--- config.mk ---
export PLATFORM = ihp-sg13g2
export DESIGN_NAME = regr_pipe
export DESIGN_NICKNAME = d
export VERILOG_FILES = /design/src/rtl/regr_pipe.sv
export SDC_FILE = /design/constraint.sdc
export NUM_CORES = 1
export LEC_CHECK = 0
export BUFFER_PORTS_ARGS = -buffer_cell sg13g2_buf_2
export CELL_PAD_IN_SITES_DETAIL_PLACEMENT = 0
export CELL_PAD_IN_SITES_GLOBAL_PLACEMENT = 2
export CORE_MARGIN = 24
export CORE_UTILIZATION = 30
export CTS_CLUSTER_DIAMETER = 100
export CTS_CLUSTER_SIZE = 4
export DETAILED_ROUTE_END_ITERATION = 12
export MAX_ROUTING_LAYER = Metal4
export PLACE_DENSITY_LB_ADDON = 0.1
export SYNTH_ARGS = -nofsm -noshare
export SYNTH_HDL_FRONTEND = slang
export SYNTH_SLANG_ARGS = --single-unit
--- constraint.sdc ---
create_clock -name clk -period 1.3 [get_ports clk]
set_clock_uncertainty 0.2 [all_clocks]
set_input_delay 0.065 -clock clk [delete_from_list [all_inputs] [get_ports clk]]
set_output_delay 0.065 -clock clk [all_outputs]
set_load 0.02 [all_outputs]
--- src/rtl/regr_pipe.sv ---
// Multi-stage pipeline register with per-stage valid bits and a valid/ready handshake.
// Empty stages always accept (bubble collapsing); flush clears valids, hold freezes everything.
module regr_pipe #(
    parameter  int N     = 32,
    parameter  int DEPTH = 2,
    localparam int CW    = $clog2(DEPTH + 1)
) (
    input  logic          clk,
    input  logic          rst_n,
    input  logic          flush,
    input  logic          hold,
    input  logic          in_valid,
    input  logic [N-1:0]  in_data,
    output logic          in_ready,
    output logic          out_valid,
    output logic [N-1:0]  out_data,
    input  logic          out_ready,
    output logic [CW-1:0] count
);

    logic [DEPTH-1:0] valid_reg;
    logic [N-1:0]     data_reg [DEPTH];
    logic [DEPTH:0]   ready_chain;
    logic [DEPTH-1:0] src_valid;
    logic [N-1:0]     src_data [DEPTH];
    logic             active;
    logic [CW-1:0]    count_sum;

    assign active         = !flush && !hold;
    assign ready_chain[DEPTH] = out_ready;

    genvar gi;
    generate
        for (gi = 0; gi < DEPTH; gi++) begin : g_stage
            // A stage can take new data if it is empty or its occupant moves on.
            assign ready_chain[gi] = !valid_reg[gi] || ready_chain[gi+1];

            if (gi == 0) begin : g_src_in
                assign src_valid[gi] = in_valid && in_ready;
                assign src_data[gi]  = in_data;
            end else begin : g_src_prev
                assign src_valid[gi] = valid_reg[gi-1];
                assign src_data[gi]  = data_reg[gi-1];
            end
        end
    endgenerate

    assign in_ready  = active && ready_chain[0];
    assign out_valid = active && valid_reg[DEPTH-1];
    assign out_data  = data_reg[DEPTH-1];

    always_ff @(posedge clk or negedge rst_n) begin
        if (!rst_n) begin
            valid_reg <= '0;
            for (int k = 0; k < DEPTH; k++) begin
                data_reg[k] <= '0;
            end
        end else if (flush) begin
            valid_reg <= '0;
        end else if (!hold) begin
            for (int k = 0; k < DEPTH; k++) begin
                if (ready_chain[k]) begin
                    valid_reg[k] <= src_valid[k];
                    // Bubbles keep the old payload; only real data overwrites it.
                    if (src_valid[k]) begin
                        data_reg[k] <= src_data[k];
                    end
                end
            end
        end
    end

    always_comb begin
        count_sum = '0;
        for (int k = 0; k < DEPTH; k++) begin
            count_sum = count_sum + CW'(valid_reg[k]);
        end
    end

    assign count = count_sum;

endmodule

==> results.sh, run 1 <==
export IMPL_outcome="complete, but fails checks"
export IMPL_violations="max-fanout violations"
export IMPL_critPathMaxFanout=8
export IMPL_swShare_pct=19.7
export IMPL_arrival_ns=1.25
export IMPL_worstSetupStartpointType="flip-flop"
export IMPL_finalWirelength_um=9640
export IMPL_rr_worst_depth=5
export IMPL_first_pass_iters=4
export IMPL_seq_area_frac_synth_pct=65.3
export IMPL_diodes=0
export IMPL_reg2reg_slack_ns=0.07
export IMPL_path_cells="nor2b_1, nand3b_1, buf_1, buf_4, mux2_1"
export IMPL_finalSetupViolations=0
export IMPL_p_int_mw=4.96
export IMPL_numCtsBuffers=17
export IMPL_cpMaxStageDelayCell="dfrbpq_1"
export IMPL_maxCapViolCount=0
export IMPL_fp_dieW_um=177
export IMPL_hold_path_endpoint="valid_reg[1]$_DFFE_PN0P_"
export IMPL_critPathKind="flip-flop to flip-flop"
export IMPL_cts_root_to_sink_buffers=2
export IMPL_htreeDepth=4
export IMPL_drt_iter0_drc=51
export IMPL_end_kind="flip-flop"
export IMPL_hold_slack_ns=0.0573
export IMPL_synth_seq_cells=66
export IMPL_r2r_start="valid_reg[1]$_DFFE_PN0P_"
export IMPL_wl_per_cell_um=30.4
export IMPL_p_clk_share_pct=25.2
export IMPL_rows=33
export IMPL_switching_power_mw=1.22
export IMPL_synthDistinctLibCells=17
export IMPL_cts_tree="built"
export IMPL_relSlewSlack_pct=91.4
export IMPL_syn_inst=187
export IMPL_die_y_um=177
export IMPL_power_frac_comb_pct=16.0
export IMPL_stdcell_count=317
export IMPL_rr_endpoint="out_data[21]$_DFFE_PN0P_"
export IMPL_area_growth_pct=33.4
export IMPL_synth_cell_area_um2=4960
export IMPL_critPathMaxStageDelay_ns=0.20
export IMPL_fmax_mhz=810
export IMPL_min_delay_path_class="input pin to flip-flop"
export IMPL_finalPower_mw=6.18
export IMPL_drc=0
export IMPL_tightest_slew_ns=0.215
export IMPL_start_util_pct=31.0
export IMPL_track_usage_pct=6.14
export IMPL_synth_warnings=1
export IMPL_portBuffers=73
export IMPL_critPathRequiredTime_ns=1.32
export IMPL_postLayoutCellArea_um2=6610
export IMPL_vias=1723
export IMPL_grt_max_degree=17
export IMPL_worst_hold_path_num_cells=3
export IMPL_core_area_um2=16000
export IMPL_gp_congestion=0.642
export IMPL_finalHoldViolCount=0
export IMPL_drv_fanout=1
export IMPL_clk_insertion_delay_late_ns=0.33
export IMPL_leakage_nw=642
export IMPL_setup_tns_ns=0
export IMPL_dpl_cell_area_um2=5470
export IMPL_dp_final_hpwl_um=7220
export IMPL_drive_gt1_share_pct=32.8
export IMPL_io_pins=74
export IMPL_clk_pin_slew_ns=0.03
export IMPL_grt_pass1_vias=2037
export IMPL_clock_sinks=66
export IMPL_dieArea_um2=31200
export IMPL_grt_pass1_wl_um=14500
export IMPL_drv_slew=0
export IMPL_syn_area_per_cell_um2=26.5
export IMPL_avgViaCountPerCell=5.44
export IMPL_synth_nets=225
export IMPL_fin_nets=343
export IMPL_antenna_found_initial=0
export IMPL_seq_power_share_pct=58.8
export IMPL_overflow=0
export IMPL_hp_start="flush"
export IMPL_clock_root_buffer="buf_4"
export IMPL_tap_cells=0
export IMPL_fin_crit_ns=1.23
export IMPL_p_per_area_nw_per_um2=935
export IMPL_fillCellCount=940
export IMPL_ant_nets=0
export IMPL_finalCritPeriodShare_pct=95.0
export IMPL_dpl_cell_count=246
export IMPL_max_vdd_ir_drop_v=0.00569
[logic make-up (layout without fill, tap and decap cells)]
group           count (synthesis)  in the layout  synth area share [%]
xor+xnor                        1              1                 0.293
compound gates                  3              3                 0.585
buf+inv                        42            172                  8.35
flops                          66             66                  65.3
mux                            64             64                  23.4
simple gates                   11             11                  2.09
[placed cells by master (no fill, tap or decap)]
cell type and count:
a21oi_1 1, a22oi_1 1, and2_1 3, buf_1 14, buf_2 77, buf_4 8
buf_8 18, dfrbpq_1 65, dfrbpq_2 1, dlygate4sd3_1 39, inv_1 16, mux2_1 64
nand2_1 1, nand2b_1 1, nand3b_1 2, nand4_1 1, nor2_1 2, nor2b_1 1
o21ai_1 1, xor2_1 1
[power groups by stage]
stage	clock (mW)	combinational (mW)	sequential [mW]
after global placement	0	0.944	3.65
after floorplan	0	0.685	3.58
after global routing	1.69	1.08	3.69
final	1.56	0.990	3.63
after detailed placement	0	0.952	3.66
after CTS	1.60	1.03	3.65
[repair_timing]
| item | CTS | global route |
|---|---|---|
| gates resized for setup | 0 | 5 |
| hold buffers | 39 | 0 |
| setup buffers | 0 | 1 |
| setup endpoints to repair | 0 | 30 |
| endpoints found under the hold margin | 63 | 0 |
[worst max-delay path: cells and delay by family, from the launching register on]
| family | cells | cell delay (ns) |
|---|---|---|
| mux | 1 | 0.17 |
| buf+inv | 2 | 0.31 |
| simple gates | 2 | 0.23 |
| flops | 1 | 0.20 |
[per-stage QoR]
step / util, % / setup slack (ns)
finish: 41.3 / 0.0655
global route: 41.3 / -0.00138
CTS: 41.1 / 0.00764
detailed placement: 34.2 / 0.0233
global placement: 34.2 / 0.0827
floorplan: - / 0.208
[layer usage]
metal / share of wire, % / vias to the layer above / routed length [µm] / track usage [%]
Metal2: 49 / 788 / 4730 / 9.70
Metal4: 2.4 / 0 / 233 / 0.377
Metal5: 0 / - / 0 / -
Metal1: - / 917 / - / -
Metal3: 49 / 18 / 4680 / 7.83
[Yosys cell counts, drive strengths merged]
master,number,share of area [%]
a21oi,1,0.18
a22oi,1,0.22
and2,3,0.55
buf,40,8.1
dfrbpq,66,65
inv,2,0.22
mux2,64,23
nand2,1,0.15
nand2b,1,0.18
nand3b,2,0.51
nand4,1,0.22
nor2,2,0.29
nor2b,1,0.18
o21ai,1,0.18
xor2,1,0.29
[area by class of cell]
cell class	count	area [µm²]	area share, %
clock buffer	17	392	5.93
clock inverter	14	76.2	1.15
inverter	2	10.9	0.165
multi-input combinational	79	1310	19.8
sequential	66	3240	49.0
timing repair buffer	139	1590	24.0
[worst max-delay path by stage]
stage,from,to,slack (ns),cells after the start
2_1_floorplan,valid_reg[1]$_DFFE_PN0P_,out_data[10]$_DFFE_PN0P_,0.21,5
4_1_cts,valid_reg[0]$_DFFE_PN0P_,data_reg[38]$_DFFE_PN0P_,0.008,5
3_5_place_dp,valid_reg[0]$_DFFE_PN0P_,data_reg[38]$_DFFE_PN0P_,0.02,5
3_3_place_gp,valid_reg[0]$_DFFE_PN0P_,data_reg[41]$_DFFE_PN0P_,0.08,5
5_1_grt,valid_reg[1]$_DFFE_PN0P_,out_data[19]$_DFFE_PN0P_,-0.001,5
6_report,valid_reg[1]$_DFFE_PN0P_,out_data[21]$_DFFE_PN0P_,0.07,5
(Power assumes the default switching activity.)
==> run 2, diff against run 1 <==
Settings changed: CELL_PAD_IN_SITES_DETAIL_PLACEMENT 0 to 1, CELL_PAD_IN_SITES_GLOBAL_PLACEMENT 2 to 1.
==> results.sh, run 2 (synthesis gave the netlist of run 1 again) <==
export IMPL_finalCritPeriodShare_pct=93.5
export IMPL_hold_buffers=39
export IMPL_numCtsBuffers=17
export IMPL_clk_pin_slew_ns=0.03
export IMPL_htreeDepth=4
export IMPL_wl_per_cell_um=29.7
export IMPL_ctsResizeCount=0
export IMPL_drt_iter0_drc=42
export IMPL_io_pins=74
export IMPL_rr_worst_depth=5
export IMPL_fin_crit_ns=1.22
export IMPL_start_util_pct=31.0
export IMPL_rr_endpoint="data_reg[39]$_DFFE_PN0P_"
export IMPL_arrival_ns=1.23
export IMPL_clock_root_buffer="buf_4"
export IMPL_final_common_cell="buf_2"
export IMPL_hold_slack_ns=0.0415
export IMPL_cts_tree="built"
export IMPL_finalHoldViolCount=0
export IMPL_end_kind="flip-flop"
export IMPL_drive_gt1_share_pct=32.2
export IMPL_diodes=0
export IMPL_tightest_slew_ns=0.221
export IMPL_fp_dieW_um=177
export IMPL_rows=33
export IMPL_fin_nets=346
export IMPL_leakage_nw=621
export IMPL_critPathMaxFanout=7
export IMPL_min_delay_path_class="input pin to flip-flop"
export IMPL_endpoint="data_reg[39]$_DFFE_PN0P_"
export IMPL_drv_fanout=1
export IMPL_die_y_um=177
export IMPL_fillCellCount=1023
export IMPL_layout_common_cells="buf_2 (81), dfrbpq_1 (66), mux2_1 (64), dlygate4sd3_1 (39), buf_1 (17)"
export IMPL_outcome="complete, but fails checks"
export IMPL_grt_max_degree=17
export IMPL_cts_root_to_sink_buffers=2
export IMPL_cp_depth=7
export IMPL_critPathKind="input pin to flip-flop"
export IMPL_grt_pass1_vias=2062
export IMPL_vias=1699
export IMPL_antenna_found_initial=0
export IMPL_track_usage_pct=6.10
export IMPL_finalPower_mw=6.17
export IMPL_setup_tns_ns=0
export IMPL_ff_latch_area_um2=3230
export IMPL_drc=0
export IMPL_gp_congestion=0.628
export IMPL_area_growth_pct=33.0
export IMPL_dieArea_um2=31200
export IMPL_cpMaxStageDelayCell="dlygate4sd3_1"
export IMPL_r2r_start="valid_reg[1]$_DFFE_PN0P_"
export IMPL_max_vdd_ir_drop_v=0.00516
export IMPL_worstSetupStartpointType="input pin"
export IMPL_avgViaCountPerCell=5.31
export IMPL_cp_num_buf_inv=4
export IMPL_drv_slew=0
export IMPL_core_area_um2=16000
export IMPL_setup_ws_ns=0.0841
export IMPL_ant_nets=0
export IMPL_rsz0062_at_grt="no"
export IMPL_cts_setup_buffers=0
export IMPL_overflow=0
export IMPL_maxCapViolCount=0
export IMPL_finalWirelength_um=9510
export IMPL_portBuffers=73
export IMPL_multi_input_area_um2=1310
export IMPL_first_pass_iters=2
export IMPL_critPathMaxStageDelay_ns=0.38
export IMPL_stdcell_count=320
export IMPL_startpoint="out_ready"
export IMPL_violations="max-fanout violations"
export IMPL_grt_pass1_wl_um=14600
export IMPL_reg2reg_slack_ns=0.10
export IMPL_dp_final_hpwl_um=7010
export IMPL_tap_cells=0
export IMPL_finalSetupViolations=0
export IMPL_clk_insertion_delay_late_ns=0.34
export IMPL_critPathRequiredTime_ns=1.32
export IMPL_dp_slack_ns=0.0927
export IMPL_path_cells="dlygate4sd3_1, buf_2, nand3b_1, nand4_1, buf_4, buf_1, mux2_1"
export IMPL_fmax_mhz=822
export IMPL_cpLargestDelayFamily="buffers and inverters"
export IMPL_relSlewSlack_pct=91.2
export IMPL_dpl_cell_count=250
export IMPL_p_per_area_nw_per_um2=936
export IMPL_clock_sinks=66
run 2: changes by cell type in the layout (fill, tap and decap cells not counted):
cell | before | now
buf_1 | 14 | 17
buf_8 | 18 | 16
dfrbpq_2 | 1 | 0
buf_4 | 8 | 6
buf_2 | 77 | 81
dfrbpq_1 | 65 | 66
run 2: final cells by class:
type	instances	area share, %
Clock buffer	17	5.95
Clock inverter	14	1.16
Timing Repair Buffer	142	23.8
Inverter	2	0.165
Multi-Input combinational cell	79	19.9
Sequential cell	66	49.1
run 2: tightest hold or removal path, cell delays in order:
cell           delay (ns)
dlygate4sd3_1        0.35
buf_2                0.09
nor2_1               0.04
run 2: worst min-delay path by stage:
stage / startpoint / end / slack (ns) / cells past startpoint
2_1_floorplan: flush / valid_reg[0]$_DFFE_PN0P_ / -0.08 / 1
3_3_place_gp: flush / valid_reg[0]$_DFFE_PN0P_ / 0.02 / 2
3_5_place_dp: flush / valid_reg[0]$_DFFE_PN0P_ / 0.01 / 2
4_1_cts: flush / valid_reg[1]$_DFFE_PN0P_ / 0.04 / 3
5_1_grt: flush / valid_reg[1]$_DFFE_PN0P_ / 0.03 / 3
6_report: flush / valid_reg[1]$_DFFE_PN0P_ / 0.04 / 3
run 2: metrics by stage:
| stage | instance area [µm²] | utilization [%] |
|---|---|---|
| after floorplan | 4960 | - |
| after detailed placement | 5480 | 34.3 |
| after global routing | 6590 | 41.2 |
| after CTS | 6590 | 41.2 |
| final | 6590 | 41.2 |
| after global placement | 5480 | 34.3 |
run 2: report_power, final:
| part | internal [mW] | switching [mW] |
|---|---|---|
| logic | 0.547 | 0.435 |
| clock network | 0.959 | 0.601 |
| registers | 3.45 | 0.174 |
run 2: per-layer routing:
layer	wire length, µm	track usage, %	part of all wire (%)
Metal4	0	0	0
Metal2	5100	10.7	54
Metal3	4410	7.28	46
Metal5	0	-	0
==> run 3, diff against run 2 <==
Settings changed: CORE_UTILIZATION 30 to 32.
==> results.sh, run 3 (synthesis gave the netlist of run 1 again) <==
export IMPL_dp_slack_ns=-0.00741
export IMPL_setup_ws_ns=0.0847
export IMPL_leakage_nw=556
export IMPL_core_area_um2=15000
export IMPL_dp_final_hpwl_um=6910
export IMPL_finalPower_mw=6.18
export IMPL_stdcell_count=320
export IMPL_antenna_found_initial=0
export IMPL_rsz0062_at_grt="no"
export IMPL_htreeDepth=4
export IMPL_seq_power_share_pct=58.7
export IMPL_worstSetupStartpointType="input pin"
export IMPL_area_growth_pct=33.7
export IMPL_dpl_cell_count=245
export IMPL_io_pins=74
export IMPL_die_y_um=172
export IMPL_ff_latch_area_um2=3230
export IMPL_drive_gt1_share_pct=31.9
export IMPL_critPathRequiredTime_ns=1.31
export IMPL_grt_max_degree=17
export IMPL_outcome="complete, but fails checks"
export IMPL_fmax_mhz=823
export IMPL_overflow=0
export IMPL_drv_fanout=1
export IMPL_cts_tree="built"
export IMPL_ant_nets=0
export IMPL_vias=1682
export IMPL_numCtsBuffers=17
export IMPL_fillCellCount=961
export IMPL_fin_crit_ns=1.22
export IMPL_track_usage_pct=6.32
export IMPL_fin_util_pct=44.1
export IMPL_finalCritPeriodShare_pct=93.5
export IMPL_wl_metal4_um=2
export IMPL_critPathMaxFanout=8
export IMPL_diodes=0
export IMPL_clk_pin_slew_ns=0.03
export IMPL_swShare_pct=19.7
export IMPL_tightest_slew_ns=0.232
export IMPL_finalHoldViolCount=0
export IMPL_finalWirelength_um=9420
export IMPL_fin_nets=346
export IMPL_layout_common_cells="buf_2 (76), dfrbpq_1 (66), mux2_1 (64), dlygate4sd3_1 (39)"
export IMPL_grt_pass1_wl_um=14300
export IMPL_relSlewSlack_pct=90.8
export IMPL_cts_root_to_sink_buffers=2
export IMPL_min_delay_path_class="input pin to flip-flop"
export IMPL_portBuffers=73
export IMPL_avgViaCountPerCell=5.26
export IMPL_p_clk_share_pct=25.2
export IMPL_clock_root_buffer="buf_4"
export IMPL_drt_iter0_drc=56
export IMPL_start_util_pct=33.0
export IMPL_drv_slew=0
export IMPL_drc=0
export IMPL_dpl_cell_area_um2=5460
export IMPL_postLayoutCellArea_um2=6630
export IMPL_violations="max-fanout violations"
export IMPL_max_vdd_ir_drop_v=0.00634
export IMPL_clk_insertion_delay_late_ns=0.33
export IMPL_wl_per_cell_um=29.4
export IMPL_p_int_mw=4.96
export IMPL_final_common_cell="buf_2"
export IMPL_gp_congestion=0.613
export IMPL_end_kind="flip-flop"
export IMPL_drt_metal2_wl_um=5210
export IMPL_multi_input_area_um2=1310
export IMPL_maxCapViolCount=0
export IMPL_critPathKind="input pin to flip-flop"
export IMPL_first_pass_iters=4
export IMPL_dieArea_um2=29700
export IMPL_arrival_ns=1.22
export IMPL_clock_sinks=66
export IMPL_tap_cells=0
export IMPL_grt_pass1_vias=2012
export IMPL_wl_metal3_um=4200
export IMPL_rows=32
export IMPL_finalSetupViolations=0
export IMPL_p_per_area_nw_per_um2=932
export IMPL_switching_power_mw=1.22
export IMPL_fp_dieW_um=172
export IMPL_power_frac_comb_pct=16.1
[run 3: changes by cell type in the layout (fill, tap and decap cells not counted)]
cell | previous run | this run
buf_1 | 17 | 18
buf_2 | 81 | 76
buf_4 | 6 | 8
buf_8 | 16 | 18
[run 3: path summary, 6_finish.rpt]
kind | startpoint | end | slack, ns | cells after the start
worst max-delay path | out_ready | data_reg[41]$_DFFE_PN0P_ | 0.08 | 7
worst min-delay path | flush | valid_reg[1]$_DFFE_PN0P_ | 0.05 | 3
worst max register to register | valid_reg[1]$_DFFE_PN0P_ | data_reg[41]$_DFFE_PN0P_ | 0.11 | 5
worst min register to register | data_reg[41]$_DFFE_PN0P_ | out_data[9]$_DFFE_PN0P_ | 0.11 | 1
max in group asynchronous | rst_n | out_data[25]$_DFFE_PN0P_ | 0.36 | 4
min in group asynchronous | rst_n | data_reg[48]$_DFFE_PN0P_ | 0.15 | 2
[run 3: routing by layer]
layer | vias up | global-route usage [%] | share of wire [%]
Metal1 | 921 | - | -
Metal2 | 759 | 11.2 | 55
Metal4 | 0 | 0 | 0.021
Metal5 | - | - | 0
Metal3 | 2 | 7.41 | 45
[run 3: per-stage QoR]
stage	TNS, ns	hold WS [ns]
2_1_floorplan	0	-0.0823
3_3_place_gp	0	0.00552
3_5_place_dp	-0.0501	0.00447
4_1_cts	0	0.0289
5_1_grt	0	0.0336
6_report	0	0.0487
[run 3: worst max-delay path, cell delays in order]
cell,delay [ns]
dlygate4sd3_1,0.37
buf_2,0.10
nand3b_1,0.14
nand4_1,0.11
buf_4,0.13
buf_4,0.13
mux2_1,0.17
[run 3: power groups by stage]
stage          Sequential (mW)  Clock, mW  Combinational (mW)
6_report                  3.62       1.56               0.995
4_1_cts                   3.64       1.60                1.02
3_3_place_gp              3.67          0               0.931
5_1_grt                   3.69       1.70                1.08
2_1_floorplan             3.58          0               0.685
3_5_place_dp              3.66          0               0.943
[run 3: what timing repair did]
action	in CTS	in global routing
pin swaps	0	1
setup endpoints to repair	14	27
endpoints found under the hold margin	56	0
hold buffers	39	0
setup buffers	0	5
gates resized for setup	2	4
[run 3: area by class of cell]
type | instances | share of cell area [%]
clock buffer | 17 | 5.91
clock inverter | 14 | 1.15
inverter | 2 | 0.164
multi-input combinational | 79 | 19.7
sequential | 66 | 48.8
timing repair buffer | 142 | 24.2
